===== src/rtl/srt4_div_core.sv =====
// srt4_div_core: sequential radix-4 SRT fractional divider with on-the-fly quotient conversion
// Ports:
//   clk, rst            clock, synchronous active-high reset
//   start               request, sampled only while idle
//   dividend, divisor   X and D (fractions X*2^-W, D*2^-W); need D[W-1]=1 and X<D
//   busy                high while an operation is in progress
//   done                one-cycle pulse, results valid
//   err                 operand precondition violated
//   quotient, remainder Q and Rm with X*2^W = Q*D + Rm, 0 <= Rm < D
module srt4_div_core #(
   parameter int W = 8
) (
   input  logic         clk,
   input  logic         rst,
   input  logic         start,
   input  logic [W-1:0] dividend,
   input  logic [W-1:0] divisor,
   output logic         busy,
   output logic         done,
   output logic         err,
   output logic [W-1:0] quotient,
   output logic [W-1:0] remainder
);
   localparam int N  = W / 2 + 1;
   localparam int RW = W + 5;
   localparam int CW = $clog2(N);
   typedef enum logic [1:0] {IDLE, ITER, CORR, DONE} state_t;
   state_t                state;
   logic [W-1:0]          d;
   logic [CW-1:0]         cnt;
   // Only the low W quotient bits are kept; the top digit's bits are zero whenever x < d.
   logic [W-1:0]          q_reg, qm_reg;
   logic signed [RW-1:0]  r, s, qd, r_next, r_fin;
   logic signed [5:0]     p, m1, m2;
   logic signed [2:0]     q;
   logic [3:0]            b;
   assign busy = state != IDLE;
   always_comb begin
      s  = r <<< 2;
      b  = d[W-1:W-4];
      p  = s[W+4:W-1];
      // Selection thresholds in units of 1/8, valid for the truncated 4w estimate over each divisor interval.
      m2 = b == 4'd8  ? 6'sd6  :
           b == 4'd9  ? 6'sd7  :
           b <= 4'd11 ? 6'sd8  :
           b == 4'd12 ? 6'sd9  :
           b <= 4'd14 ? 6'sd10 : 6'sd11;
      m1 = b[2] ? 6'sd3 : 6'sd2;
      q  = p >= m2  ? 3'sb010 :
           p >= m1  ? 3'sb001 :
           p >= -m1 ? 3'sb000 :
           p >= -m2 ? 3'sb111 : 3'sb110;
      // |q|*d aligned to the remainder fraction: d sits at <<2, 2d at <<3.
      qd     = q[0] ? {3'b0, d, 2'b0} : q[1] ? {2'b0, d, 3'b0} : '0;
      r_next = q[2] ? s + qd : s - qd;
      r_fin  = r[RW-1] ? r + {3'b0, d, 2'b0} : r;
   end
   always_ff @(posedge clk) begin
      if (rst) begin
         state     <= IDLE;
         done      <= 1'b0;
         err       <= 1'b0;
         quotient  <= '0;
         remainder <= '0;
         d         <= '0;
         r         <= '0;
         q_reg     <= '0;
         qm_reg    <= '0;
         cnt       <= '0;
      end else begin
         done <= state == DONE;
         case (state)
            IDLE: if (start) begin
               if (!divisor[W-1] || dividend >= divisor) begin
                  err       <= 1'b1;
                  quotient  <= '0;
                  remainder <= '0;
                  state     <= DONE;
               end else begin
                  d      <= divisor;
                  r      <= {5'b0, dividend};
                  q_reg  <= '0;
                  qm_reg <= '0;
                  cnt    <= '0;
                  err    <= 1'b0;
                  state  <= ITER;
               end
            end
            ITER: begin
               r      <= r_next;
               // Appended bits are q mod 4 for Q and (q-1) mod 4 for QM, whichever prefix is taken.
               q_reg  <= {(q[2] ? qm_reg[W-3:0] : q_reg[W-3:0]), q[1:0]};
               qm_reg <= {((q[2] || q == 3'sb000) ? qm_reg[W-3:0] : q_reg[W-3:0]), q[1:0] - 2'd1};
               cnt    <= cnt + 1'b1;
               if (cnt == CW'(N - 1)) state <= CORR;
            end
            CORR: begin
               quotient  <= r[RW-1] ? qm_reg : q_reg;
               remainder <= r_fin[W+1:2];
               r         <= r_fin;
               state     <= DONE;
            end
            default: state <= IDLE;
         endcase
      end
   end
endmodule

===== config.mk =====
export PLATFORM = asap7
export DESIGN_NAME = srt4_div_core
export DESIGN_NICKNAME = d
export VERILOG_FILES = /design/src/rtl/srt4_div_core.sv
export SDC_FILE = /design/constraint.sdc
export NUM_CORES = 1
export LEC_CHECK = 0
export BUFFER_PORTS_ARGS = -buffer_cell BUFx2_ASAP7_75t_R
export CAP_MARGIN = 20
export CORE_UTILIZATION = 48
export CORNER = WC
export CTS_CLUSTER_SIZE = 14
export DETAILED_ROUTE_END_ITERATION = 12
export PLACE_DENSITY = 0.78
export REMOVE_ABC_BUFFERS = 1
export SLEW_MARGIN = 20
export SYNTH_ARGS = -nofsm -noshare
export SYNTH_HDL_FRONTEND = slang
export SYNTH_SLANG_ARGS = --single-unit

===== constraint.sdc =====
# times in ps, capacitances in fF
create_clock -name clk -period 1580 [get_ports clk]
set_clock_uncertainty 10 [all_clocks]
set_input_delay 158 -clock clk [delete_from_list [all_inputs] [get_ports clk]]
set_output_delay 158 -clock clk [all_outputs]
set_load 1 [all_outputs]

* Word level (Yosys, flattened, before mapping)
Index checks and enable logic that the tools add are counted.
Operators by class: add/sub/neg operators 7, reduce and logical (&&, ||, !) cells 16, divide/modulo/power cells 0, equality and inequality tests 12, shift operators 0, $lt $le $gt $ge 7, multiply operators 0, bitwise gates (word level) 1, mux-type cells 36
Operators by type and width (count):
- 8-bit one-hot mux with 2 select lines | 4
- 13-bit two-way mux | 4
- 8-bit two-way mux | 5
- 13-bit one-hot mux with 3 select lines | 1
- 11-bit two-way mux | 2
- 3-bit two-way mux | 5
- 13-bit by 10-bit adder with 13-bit output | 1
- 13-bit by 12-bit adder with 13-bit output | 1
- 13-bit by 12-bit subtractor with 13-bit output | 1
- 4-bit == test (second input constant) | 3
- 6-bit >= comparator | 2
- 6-bit two-way mux | 2
- 3-bit AND reduction | 4
- 2-bit two-way mux | 5
- 2-bit != test (second input constant) | 5
- 8-bit >= comparator | 1
- 4-bit less-or-equal comparator (second input constant) | 2
- 4-bit two-way mux | 2
- 6-bit by 3-bit >= comparator with 1-bit output | 1
- 6-bit by 5-bit >= comparator with 1-bit output | 1
- 2-bit negator with 6-bit output | 1
- 4-bit negator with 6-bit output | 1
- 2-bit one-hot mux with 3 select lines | 1
- 3-bit one-hot mux with 2 select lines | 1
- 15 further kinds | 23
Storage, ports and cells: word-level logic and storage cells 90, output and inout port bits 19, register bits 60, memory bits (read-only) 0, bits of input ports 19, bits in writable memories 0, memories kept 0, latch bits 0

* Longest topological paths before layout
Gate-level depths: netlist of run 1.
word-level depth 17, gate-level depth with buffers 18, mapped depth without buffers 15

* Worst setup path after synthesis of run 1
OpenSTA, ideal clock, no wires.
kind reg-to-reg, from register r[5], to register r[12], cell stages (with the launch flop) 19, data required time 1561.8 ps, arrival 823.9 ps, setup slack 737.9 ps, cells stage by stage DFFHQNx1 > BUFx6f > INVx1 > OA21x2 > OR4x1 > AO32x1 > BUFx3 > BUFx4f > AO211x2 > AND5x2 > FAx1 > INVx1 > AOI22x1 > AOI221x1 > OR4x1 > AO31x2 > AND3x1 > OA211x2 > BUFx3
On the way: longest elaborated chain between the ends 9, elaborated cells on any way between the ends 16, classes of those cells 3 x add/sub; 4 x order compare; 9 x mux
Ends and longest elaborated chain:
- from (decl) | line 33 | logic signed [RW-1:0] r, s, qd, r_next, r_fin;
- from (signal assigned) | line 81 | r <= {5'b0, dividend};
- from (signal assigned) | line 90 | r <= r_next;
- from (signal assigned) | line 100 | r <= r_fin;
- 6-bit >= comparator (on tied branches) | line 52, 51
- 1-bit two-way mux / 3-bit two-way mux (equally long branches) | line 52, 51
- 3-bit two-way mux (on tied branches) | line 51, 50
- 3-bit two-way mux (on tied branches) | line 50, 49
- 3-bit two-way mux / 11-bit two-way mux (equally long branches) | line 49, 54
- 11-bit two-way mux | line 54 | qd = q[0] ? {3'b0, d, 2'b0} : q[1] ? {2'b0, d, 3'b0} : '0;
- 13-bit by 12-bit subtractor with 13-bit output / 13-bit by 12-bit adder with 13-bit output (equally long branches) | line 55 | r_next = q[2] ? s + qd : s - qd;
- 13-bit two-way mux | line 55
- 13-bit one-hot mux with 3 select lines (*) | line 72 | case (state)
Every way passes the cells marked *; elsewhere a longest branch is shown, timed or not. The select of a mux whose other input is x is not followed. A chain may end at the register's enable or synchronous reset.

* Final worst setup path of run 1
from register d[6], to register r[10]
On the way: longest elaborated chain between the ends 16, elaborated cells on any way between the ends 29, classes of those cells 5 x add/sub; 6 x order compare; 3 x eq/ne; 15 x mux
Ends and longest elaborated chain:
- from (decl) | line 29 | logic [W-1:0] d;
- from (signal assigned) | line 80 | d <= divisor;
- 4-bit less-or-equal comparator | line 47 | b <= 4'd14 ? 6'sd10 : 6'sd11;
- 1-bit two-way mux | line 47
- 2-bit two-way mux | line 46 | b == 4'd12 ? 6'sd9 :
- 2-bit two-way mux | line 45 | b <= 4'd11 ? 6'sd8 :
- 4-bit two-way mux | line 44 | b == 4'd9 ? 6'sd7 :
- 4-bit two-way mux | line 43 | m2 = b == 4'd8 ? 6'sd6 :
- 4-bit negator with 6-bit output | line 52 | p >= -m2 ? 3'sb111 : 3'sb110;
- 6-bit >= comparator | line 52
- 1-bit two-way mux | line 52
- 3-bit two-way mux | line 51 | p >= -m1 ? 3'sb000 :
- 3-bit two-way mux | line 50 | p >= m1 ? 3'sb001 :
- 3-bit two-way mux | line 49 | q = p >= m2 ? 3'sb010 :
- 11-bit two-way mux | line 54
- 13-bit by 12-bit subtractor with 13-bit output / 13-bit by 12-bit adder with 13-bit output (equally long branches) | line 55
- 13-bit two-way mux | line 55
- 13-bit one-hot mux with 3 select lines (*) | line 72
Marked as above.

==> results.cfg, run 1 <==
[outcome]
status = complete, no violations

[clock_network]
numCtsBuffers = 9
clockBufferDepth = 2
h-tree-depth = 3
cts_tree = built
cts-root-buf = BUFx4
cts_hold_buf = 0
post-cts-setup-buffer-count = 0
cts.sinks = 60
clk_latency_ps = 93
ctsResizeCount = 0
path_clk_slew_ps = 30

[setup_path]
crit_required_ps = 1638
cp-start-kind = flip-flop
end_kind = flip-flop
critPathArrivalTime_ps = 1109
crit_type = flip-flop to flip-flop
crit_fanout = 16

[synthesis]
synth_fa_ha_area_frac = 0.03656
synth_async_sr_flop_share = 0
syn_inst = 615
synth_flop_cell = DFFHQNx1
synth_xor_area_frac = 0.05734
netlist_area_um2 = 72.97
ys_types = 42
synth_comb_area_leader = compound AO/OA/AOI/OAI gates
synth.top_cell.area_share = 0.2398
synth_top_cell_by_area = DFFHQNx1
ys_ff_latch = 60
synthSimpleGateAreaFrac = 0.2196
avgSynthCellArea_um2 = 0.1187
ys_top_cells_by_area = DFFHQNx1 24%, AND2x2 6.4%, AO21x1 5.8%
yosys_warnings = 1
ys_seq_area_frac = 0.2398
synth_compound_area_frac = 0.3295

[grt]
grt_util_m2 = 0.1946
grt-busiest-layer = M2
grt_pass1_vias = 4995
gr-usage-m4 = 0.02132
grt_first_pass_wirelength_um = 2347
grt-ovfl-total = 0
grt_max_degree = 49
track_usage = 0.08820
grt_use_m3 = 0.1830

[timing]
period_share = 0.6649
layout_min_cycle_time_ps = 1051
rsz0062_at_grt = false
slew_violations = 0
max_clock_freq_mhz = 951.8
finalSetupViolations = 0
worstMarginPinSlew_ps = 234.9
hold_viol = 0
slew_headroom = 0.2659
tns_ps = 0

[placed_design]
dp_hpwl_um = 1063
gp_congestion = 0.5950
portBuffers = 37
post_dp_cell_area_um2 = 73.26

[floorplan]
rows = 45
pin_count = 38
die_area_um2 = 205.3
fp.dieW_um = 14.33
core_area_um2 = 148.9
floorplan.initialDensity = 0.4900
die_h_um = 14.33

[cells_and_area]
layout-drive-gt1-share = 0.3940
regMostFlops = r
utilization = 0.5033
fin_area_um2 = 74.96
syn_to_final_growth_pct = 2.717
diodes = 0
nNetsFinal = 624
num-fill-cells = 759
largest_register_ffs = 13

[min_path]
hold_path.class = flip-flop to flip-flop

[flow_run]
maxCapViolCount = 0

[route]
drtIter0Drc = 174
wire_per_inst_um = 2.097
dr_total_vias = 5328
dr.pass1.iters = 4
via_per_inst = 7.677
antenna_left = 0
drc = 0
routed_wirelength_um = 1455

[power_and_ir_drop]
leakagePower_nw = 915.3
power_density_nw_per_um2 = 2582
ir_drop_uv = 632.2
## metal layers
metal	up-vias	wire (µm)
M1	2066	-
M2	2860	517
M3	347	738
M4	55	153
M5	0	46
M6	0	0
M7	-	0
## area by class of cell
class	instances	area [µm²]	area share
Clock buffer	16	1.691	0.02256
Inverter	77	3.383	0.04513
Tap cell	90	2.624	0.03501
Sequential cell	60	17.50	0.2334
Multi-Input combinational cell	412	46.92	0.6259
Timing Repair Buffer	39	2.843	0.03793
## synthesized netlist by cell type (2+ instances only)
library cell,number
AOI211x1,2
NAND3x1,3
OAI22x1,17
OR5x1,2
XNOR2x2,21
BUFx6f,3
OA211x2,32
BUFx2,54
DFFHQNx1,60
OAI21x1,12
NOR2x1,22
OA22x2,2
NAND2x1,31
AO221x1,14
BUFx3,8
OA21x2,28
AND2x2,53
AOI221x1,2
OA31x2,5
AND3x1,19
AND4x1,6
AOI21x1,10
AO22x1,4
OR4x1,5
AO31x2,3
AO21x1,48
INVx1,77
XOR2x2,4
FAx1,6
OR2x2,14
MAJx2,11
OR3x1,13
AO211x2,4
NOR3x1,3
AO32x1,5
AO222x2,3
AOI22x1,4
## final timing paths
kind / start / to / slack [ps] / cells after the start
min reg2reg: cnt[2] / cnt[2] / 84 / 1
min: cnt[2] / cnt[2] / 84 / 1
max: d[6] / r[10] / 529 / 14
max reg2reg: d[6] / r[10] / 529 / 14
## per-stage QoR
stage / cells / setup WS [ps] / hold WS (ps) / total power, W
detailed placement: 678 / 550.1 / 84.04 / 0.0001673
finish: 694 / 529.4 / 83.52 / 0.0001936
global route: 694 / 504.8 / 88.16 / 0.0002007
global placement: 678 / 576.1 / 81.60 / 0.0001657
CTS: 694 / 546.2 / 84.07 / 0.0001931
floorplan: 549 / 619.5 / 77.22 / 0.0001523
## power breakdown
| group | internal (W) | switching, W | total (W) |
|---|---|---|---|
| clock | 0.0000141 | 0.0000126 | 0.0000268 |
| combinational | 0.0000556 | 0.0000579 | 0.000114 |
| sequential | 0.0000440 | 0.00000844 | 0.0000526 |
| total | 0.000114 | 0.0000789 | 0.000194 |
## layout by cell type, fill, tap and decap left out, drive strengths merged, types with 4 or more instances in the layout
master / Yosys / routed
AO32: 5 / 5
AOI21: 10 / 10
XOR2: 4 / 4
FA: 6 / 6
AOI22: 4 / 4
AND3: 19 / 19
OR4: 5 / 5
OAI21: 12 / 12
AND4: 6 / 6
XNOR2: 22 / 22
INV: 77 / 77
OA31: 5 / 5
AO211: 4 / 4
DFFHQN: 60 / 60
OAI22: 17 / 17
MAJ: 11 / 11
AO21: 48 / 48
OR3: 13 / 13
NAND2: 31 / 31
OA211: 32 / 32
BUF: 66 / 55
AND2: 53 / 53
NOR2: 22 / 22
OR2: 14 / 14
AO221: 14 / 14
OA21: 28 / 28
AO22: 4 / 4
## kinds of logic (layout without fill, tap and decap cells)
kind of cell,Yosys count,count (layout)
XOR/XNOR,26,26
buffers and inverters,143,132
adder cells (fa/ha/maj),17,17
flip-flops,60,60
AO/OA/AOI/OAI,196,196
AND/OR/NAND/NOR,173,173
## critical path: stages, from the launching register on
cell      delay, ps
DFFHQNx1        160
INVx1            72
AND3x1           54
OR4x1            61
AO32x1          119
AO31x2           88
OR3x1            71
FAx1             56
INVx1            45
AOI22x1          52
AOI221x1         50
OR4x1            84
AND4x1           33
OR3x1            47
AOI21x1          19
No activity file was read; power rests on OpenSTA's default activity.
==> run 2, diff against run 1 <==
Clock period 1580 ps to 1066 ps, I/O delays scaled along.
==> run 2 against run 1 <==
Net effect: sequential power up 46%; sequential share of layout area decreased by 0.11 points; setup slack got worse by 440 ps; core utilization increased by 0.24 points; design area up 0.49%; register-to-register slack worse by 440 ps; clock-buffer cell count decreased by 1; total power up 48%; die area unchanged; wire length up 2.1%; flip-flop and latch count unchanged; combinational power is 51% higher.
==> results.cfg, run 2 (synthesized netlist as in run 1, its figures left out) <==
[floorplan]
die_area_um2 = 205.3
pin_count = 38
fp.dieW_um = 14.33
core_area_um2 = 148.9
die_h_um = 14.33
floorplan.initialDensity = 0.4900
rows = 45

[power_and_ir_drop]
power.switching_w = 0.0001181
switching_share = 0.4111
leakagePower_nw = 921.5
power.total_w = 0.0002873
pwr-share-clk = 0.135
combPwrFrac = 0.598
ir_drop_uv = 890.1
power_density_nw_per_um2 = 3814
p_int_w = 0.0001683
p_seq_frac = 0.267

[route]
wire_per_inst_um = 2.124
dr.pass1.iters = 4
dr_total_vias = 5439
drc = 0
via_per_inst = 7.781
routed_wirelength_um = 1485
drtIter0Drc = 160
antenna_left = 0

[timing]
period_share = 0.9118
worstMarginPinSlew_ps = 234.4
finalSetupViolations = 0
hold_viol = 0
slew_headroom = 0.2675
slew_violations = 0
rsz0062_at_grt = false
layout_min_cycle_time_ps = 972.0
max_clock_freq_mhz = 1029
tns_ps = 0

[cells_and_area]
syn_to_final_growth_pct = 3.217
fin_area_um2 = 75.32
layout_common_cells = 76 x INVx1, 60 x DFFHQNx1, 53 x AND2x2, 48 x AO21x1, 45 x BUFx2
largest_register_ffs = 13
regMostFlops = r
diodes = 0
nNetsFinal = 630
utilization = 0.5057
layout-drive-gt1-share = 0.3990
final_common_cell = INVx1

[clock_network]
cts_hold_buf = 0
h-tree-depth = 3
cts.sinks = 60
ctsResizeCount = 0
numCtsBuffers = 9
clockBufferDepth = 2
post-cts-setup-buffer-count = 0
clk_latency_ps = 93
cts_tree = built
cts-root-buf = BUFx4
path_clk_slew_ps = 32

[setup_path]
critPathArrivalTime_ps = 1030
crit_slowest_cell = DFFHQNx1
crit_fanout = 16
crit_required_ps = 1124
critPathMaxStageDelay_ps = 131
crit_type = flip-flop to flip-flop
end_kind = flip-flop
crit_chain = INVx1 -> AO21x1 -> OR4x1 -> AO32x1 -> AO31x2 -> OR3x1 -> FAx1 -> INVx1 -> AOI22x1 -> AOI221x1 -> OR4x1 -> AND4x1 -> OR3x1 -> AOI21x1
cp-start-kind = flip-flop

[outcome]
status = complete, no violations

[placed_design]
post_dp_cell_area_um2 = 73.70
gp_congestion = 0.6216
dp_hpwl_um = 1092
portBuffers = 37

[grt]
grt_util_m2 = 0.2043
grt-ovfl-total = 0
grt_pass1_vias = 4935
gr-usage-m4 = 0.01599
grt_max_degree = 49
grt_use_m3 = 0.1790
grt_first_pass_wirelength_um = 2390
grt-busiest-layer = M2
track_usage = 0.08960

[flow_run]
maxCapViolCount = 0

[min_path]
hold_path.class = input port to flip-flop
run 2: metal layers:
| layer | share of wire | vias up | routed length (µm) |
|---|---|---|---|
| M7 | 0 | - | 0 |
| M6 | 0 | 0 | 0 |
| M5 | 0.038 | 0 | 56 |
| M4 | 0.092 | 52 | 136 |
| M3 | 0.50 | 358 | 749 |
| M2 | 0.36 | 2953 | 542 |
| M1 | - | 2076 | - |
run 2: final timing paths:
kind / from / end / slack, ps / cells after the start
setup / recovery: d[5] / r[10] / 94 / 14
hold / removal: divisor[2] / d[2] / 54 / 2
setup reg to reg: d[5] / r[10] / 94 / 14
hold reg to reg: cnt[2] / cnt[2] / 83 / 1
run 2: metrics by stage:
stage / setup WS (ps) / instances / hold slack (ps)
after floorplan: 105.5 / 549 / 77.22
after global placement: 133.2 / 684 / 82.49
after detailed placement: 109.0 / 684 / 82.50
after CTS: 100.2 / 699 / 51.16
after global routing: 58.83 / 699 / 47.37
final: 94.00 / 699 / 53.82
run 2: cell type report:
class / count / area [µm²]
fillers: 777 / 73.61
multi-input cells: 412 / 46.92
flip-flops and latches: 60 / 17.50
inverters: 77 / 3.383
repair buffers: 45 / 3.281
well taps: 90 / 2.624
clock buffers: 15 / 1.618
run 2: worst max-delay path, delay by kind of cell (launching register included):
family          cells  cell delay, ps
compound gates      6             344
fa+ha+maj           1              54
buf+inv             2             118
flops               1             131
simple gates        5             286
run 2: power by group through the flow:
| stage | Combinational, W | Sequential [W] | Clock (W) |
|---|---|---|---|
| finish | 0.000172 | 0.0000768 | 0.0000387 |
| global route | 0.000179 | 0.0000775 | 0.0000411 |
| CTS | 0.000171 | 0.0000767 | 0.0000391 |
| detailed placement | 0.000170 | 0.0000787 | 0 |
| global placement | 0.000168 | 0.0000785 | 0 |
| floorplan | 0.000147 | 0.0000779 | 0 |
==> run 3, diff against run 2 <==
Settings changed: CORE_UTILIZATION 48 to 60, PLACE_DENSITY 0.78 to 0.91.
==> run 3 against run 2 <==
Net effect: flip-flop and latch count did not move; design area grew 0.21%; cell count shrank 1.4%.
==> results.cfg, run 3 (synthesized netlist as in run 1, its figures left out) <==
[outcome]
status = complete, no violations

[power_and_ir_drop]
power_density_nw_per_um2 = 3945
leakagePower_nw = 933.4
ir_drop_uv = 2231

[floorplan]
pin_count = 38
core_area_um2 = 118.4
fp.dieW_um = 13.03
die_area_um2 = 169.7
die_h_um = 13.03
rows = 40
floorplan.initialDensity = 0.6164

[placed_design]
post_dp_cell_area_um2 = 73.34
dp_hpwl_um = 1121
gp_congestion = 0.5971
portBuffers = 37

[setup_path]
crit_chain = INVx1 -> AO21x1 -> OR4x1 -> AO32x1 -> BUFx2 -> OR3x1 -> AND5x2 -> FAx1 -> INVx1 -> AOI22x1 -> AOI221x1 -> OR4x1 -> AND4x1 -> OR3x1 -> AOI21x1
r2r-start = d[5]
worstReg2RegEnd = r[10]
cp-start-kind = flip-flop
end_kind = flip-flop
ff2ff_setup_slack_ps = 98
crit_slowest_cell = DFFHQNx1
critPathArrivalTime_ps = 1024
r2r_cells = 15
crit_required_ps = 1122
crit_type = flip-flop to flip-flop
cp-startpoint = d[5]
crit_fanout = 15
setup.worst_path.end = r[10]
critPathMaxStageDelay_ps = 131

[clock_network]
numCtsBuffers = 9
post-cts-setup-buffer-count = 0
ctsResizeCount = 0
cts_tree = built
cts.sinks = 60
clockBufferDepth = 2
clk_latency_ps = 91
path_clk_slew_ps = 32
cts-root-buf = BUFx4
h-tree-depth = 3
cts_hold_buf = 0

[flow_run]
maxCapViolCount = 0

[route]
drtIter0Drc = 228
wire_per_inst_um = 2.168
dr_total_vias = 5507
routed_wirelength_um = 1494
dr.pass1.iters = 4
via_per_inst = 7.993
antenna_left = 0
drc = 0

[cells_and_area]
final_common_cell = INVx1
num-fill-cells = 560
layout_common_cells = 76 x INVx1, 60 x DFFHQNx1, 53 x AND2x2, 48 x AO21x1, 45 x BUFx2
layout-drive-gt1-share = 0.3990
syn_to_final_growth_pct = 3.436
fin_area_um2 = 75.48
multi_input_area_um2 = 46.92
diodes = 0
seqCellArea_um2 = 17.50
regMostFlops = r
nNetsFinal = 629
largest_register_ffs = 13

[timing]
period_share = 0.9082
worstMarginPinSlew_ps = 230.8
finalSetupViolations = 0
fin_hold_ws_ps = 54.00
slew_violations = 0
max_clock_freq_mhz = 1033
rsz0062_at_grt = false
hold_viol = 0
layout_min_cycle_time_ps = 968.2
slew_headroom = 0.2789
tns_ps = 0

[grt]
track_usage = 0.1080
grt-ovfl-total = 0
grt_pass1_vias = 4838
grt_first_pass_wirelength_um = 2337
grt_max_degree = 49

[min_path]
hold_path.class = input port to flip-flop
==> run 3: cell types whose count changed in the layout (fill, tap and decap cells not counted) <==
cell / change
BUFx24: +1
BUFx4f: -4
INVx3: +1
BUFx10: +2
==> run 3: per-layer routing <==
layer / vias to the layer above / global-route usage / wire length, µm
M7: - / 0 / 0
M6: 0 / 0 / 0
M5: 0 / 0.02027 / 29
M4: 39 / 0.02967 / 194
M3: 434 / 0.2243 / 749
M2: 2959 / 0.2490 / 520
M1: 2075 / - / -
==> run 3: cell type report <==
type | instances | area share
clock buffers | 15 | 0.02743
clock inverters | 1 | 0.0009658
inverters | 77 | 0.04481
multi-input cells | 412 | 0.6216
flip-flops and latches | 60 | 0.2318
well taps | 80 | 0.03091
repair buffers | 44 | 0.04250
==> run 3: how the worst min path moves through the flow <==
stage                     from     end  depth (start not counted)
floorplan               cnt[2]  cnt[2]                          1
global placement        cnt[2]  cnt[2]                          1
detailed placement      cnt[2]  cnt[2]                          1
CTS                 divisor[0]    d[0]                          2
global route        divisor[0]    d[0]                          2
finish              divisor[0]    d[0]                          2
==> run 3: worst max-delay path: cells and delay by family, from the launching register on <==
| family | cells | cell delay [ps] |
|---|---|---|
| AO/OA/AOI/OAI | 5 | 224 |
| flip-flops | 1 | 131 |
| buffers and inverters | 3 | 189 |
| adder cells (fa/ha/maj) | 1 | 54 |
| AND/OR/NAND/NOR | 6 | 329 |
==> run 3: through the flow <==
step | total power [W] | worst slack (ps) | utilization | cells
after floorplan | 0.0002253 | 105.5 | - | 549
after global placement | 0.0002449 | 146.7 | 0.6195 | 673
after detailed placement | 0.0002480 | 119.5 | 0.6195 | 673
after CTS | 0.0002955 | 112.2 | 0.6376 | 689
after global routing | 0.0003061 | 67.21 | 0.6376 | 689
final | 0.0002978 | 97.83 | 0.6376 | 689
==> run 3: power breakdown <==
group / switching [W] / total, W / leakage (nW) / internal (W)
clock: 0.0000197 / 0.0000487 / 39.0 / 0.0000290
sequential: 0.0000115 / 0.0000768 / 159 / 0.0000651
combinational: 0.0000884 / 0.000172 / 735 / 0.0000830
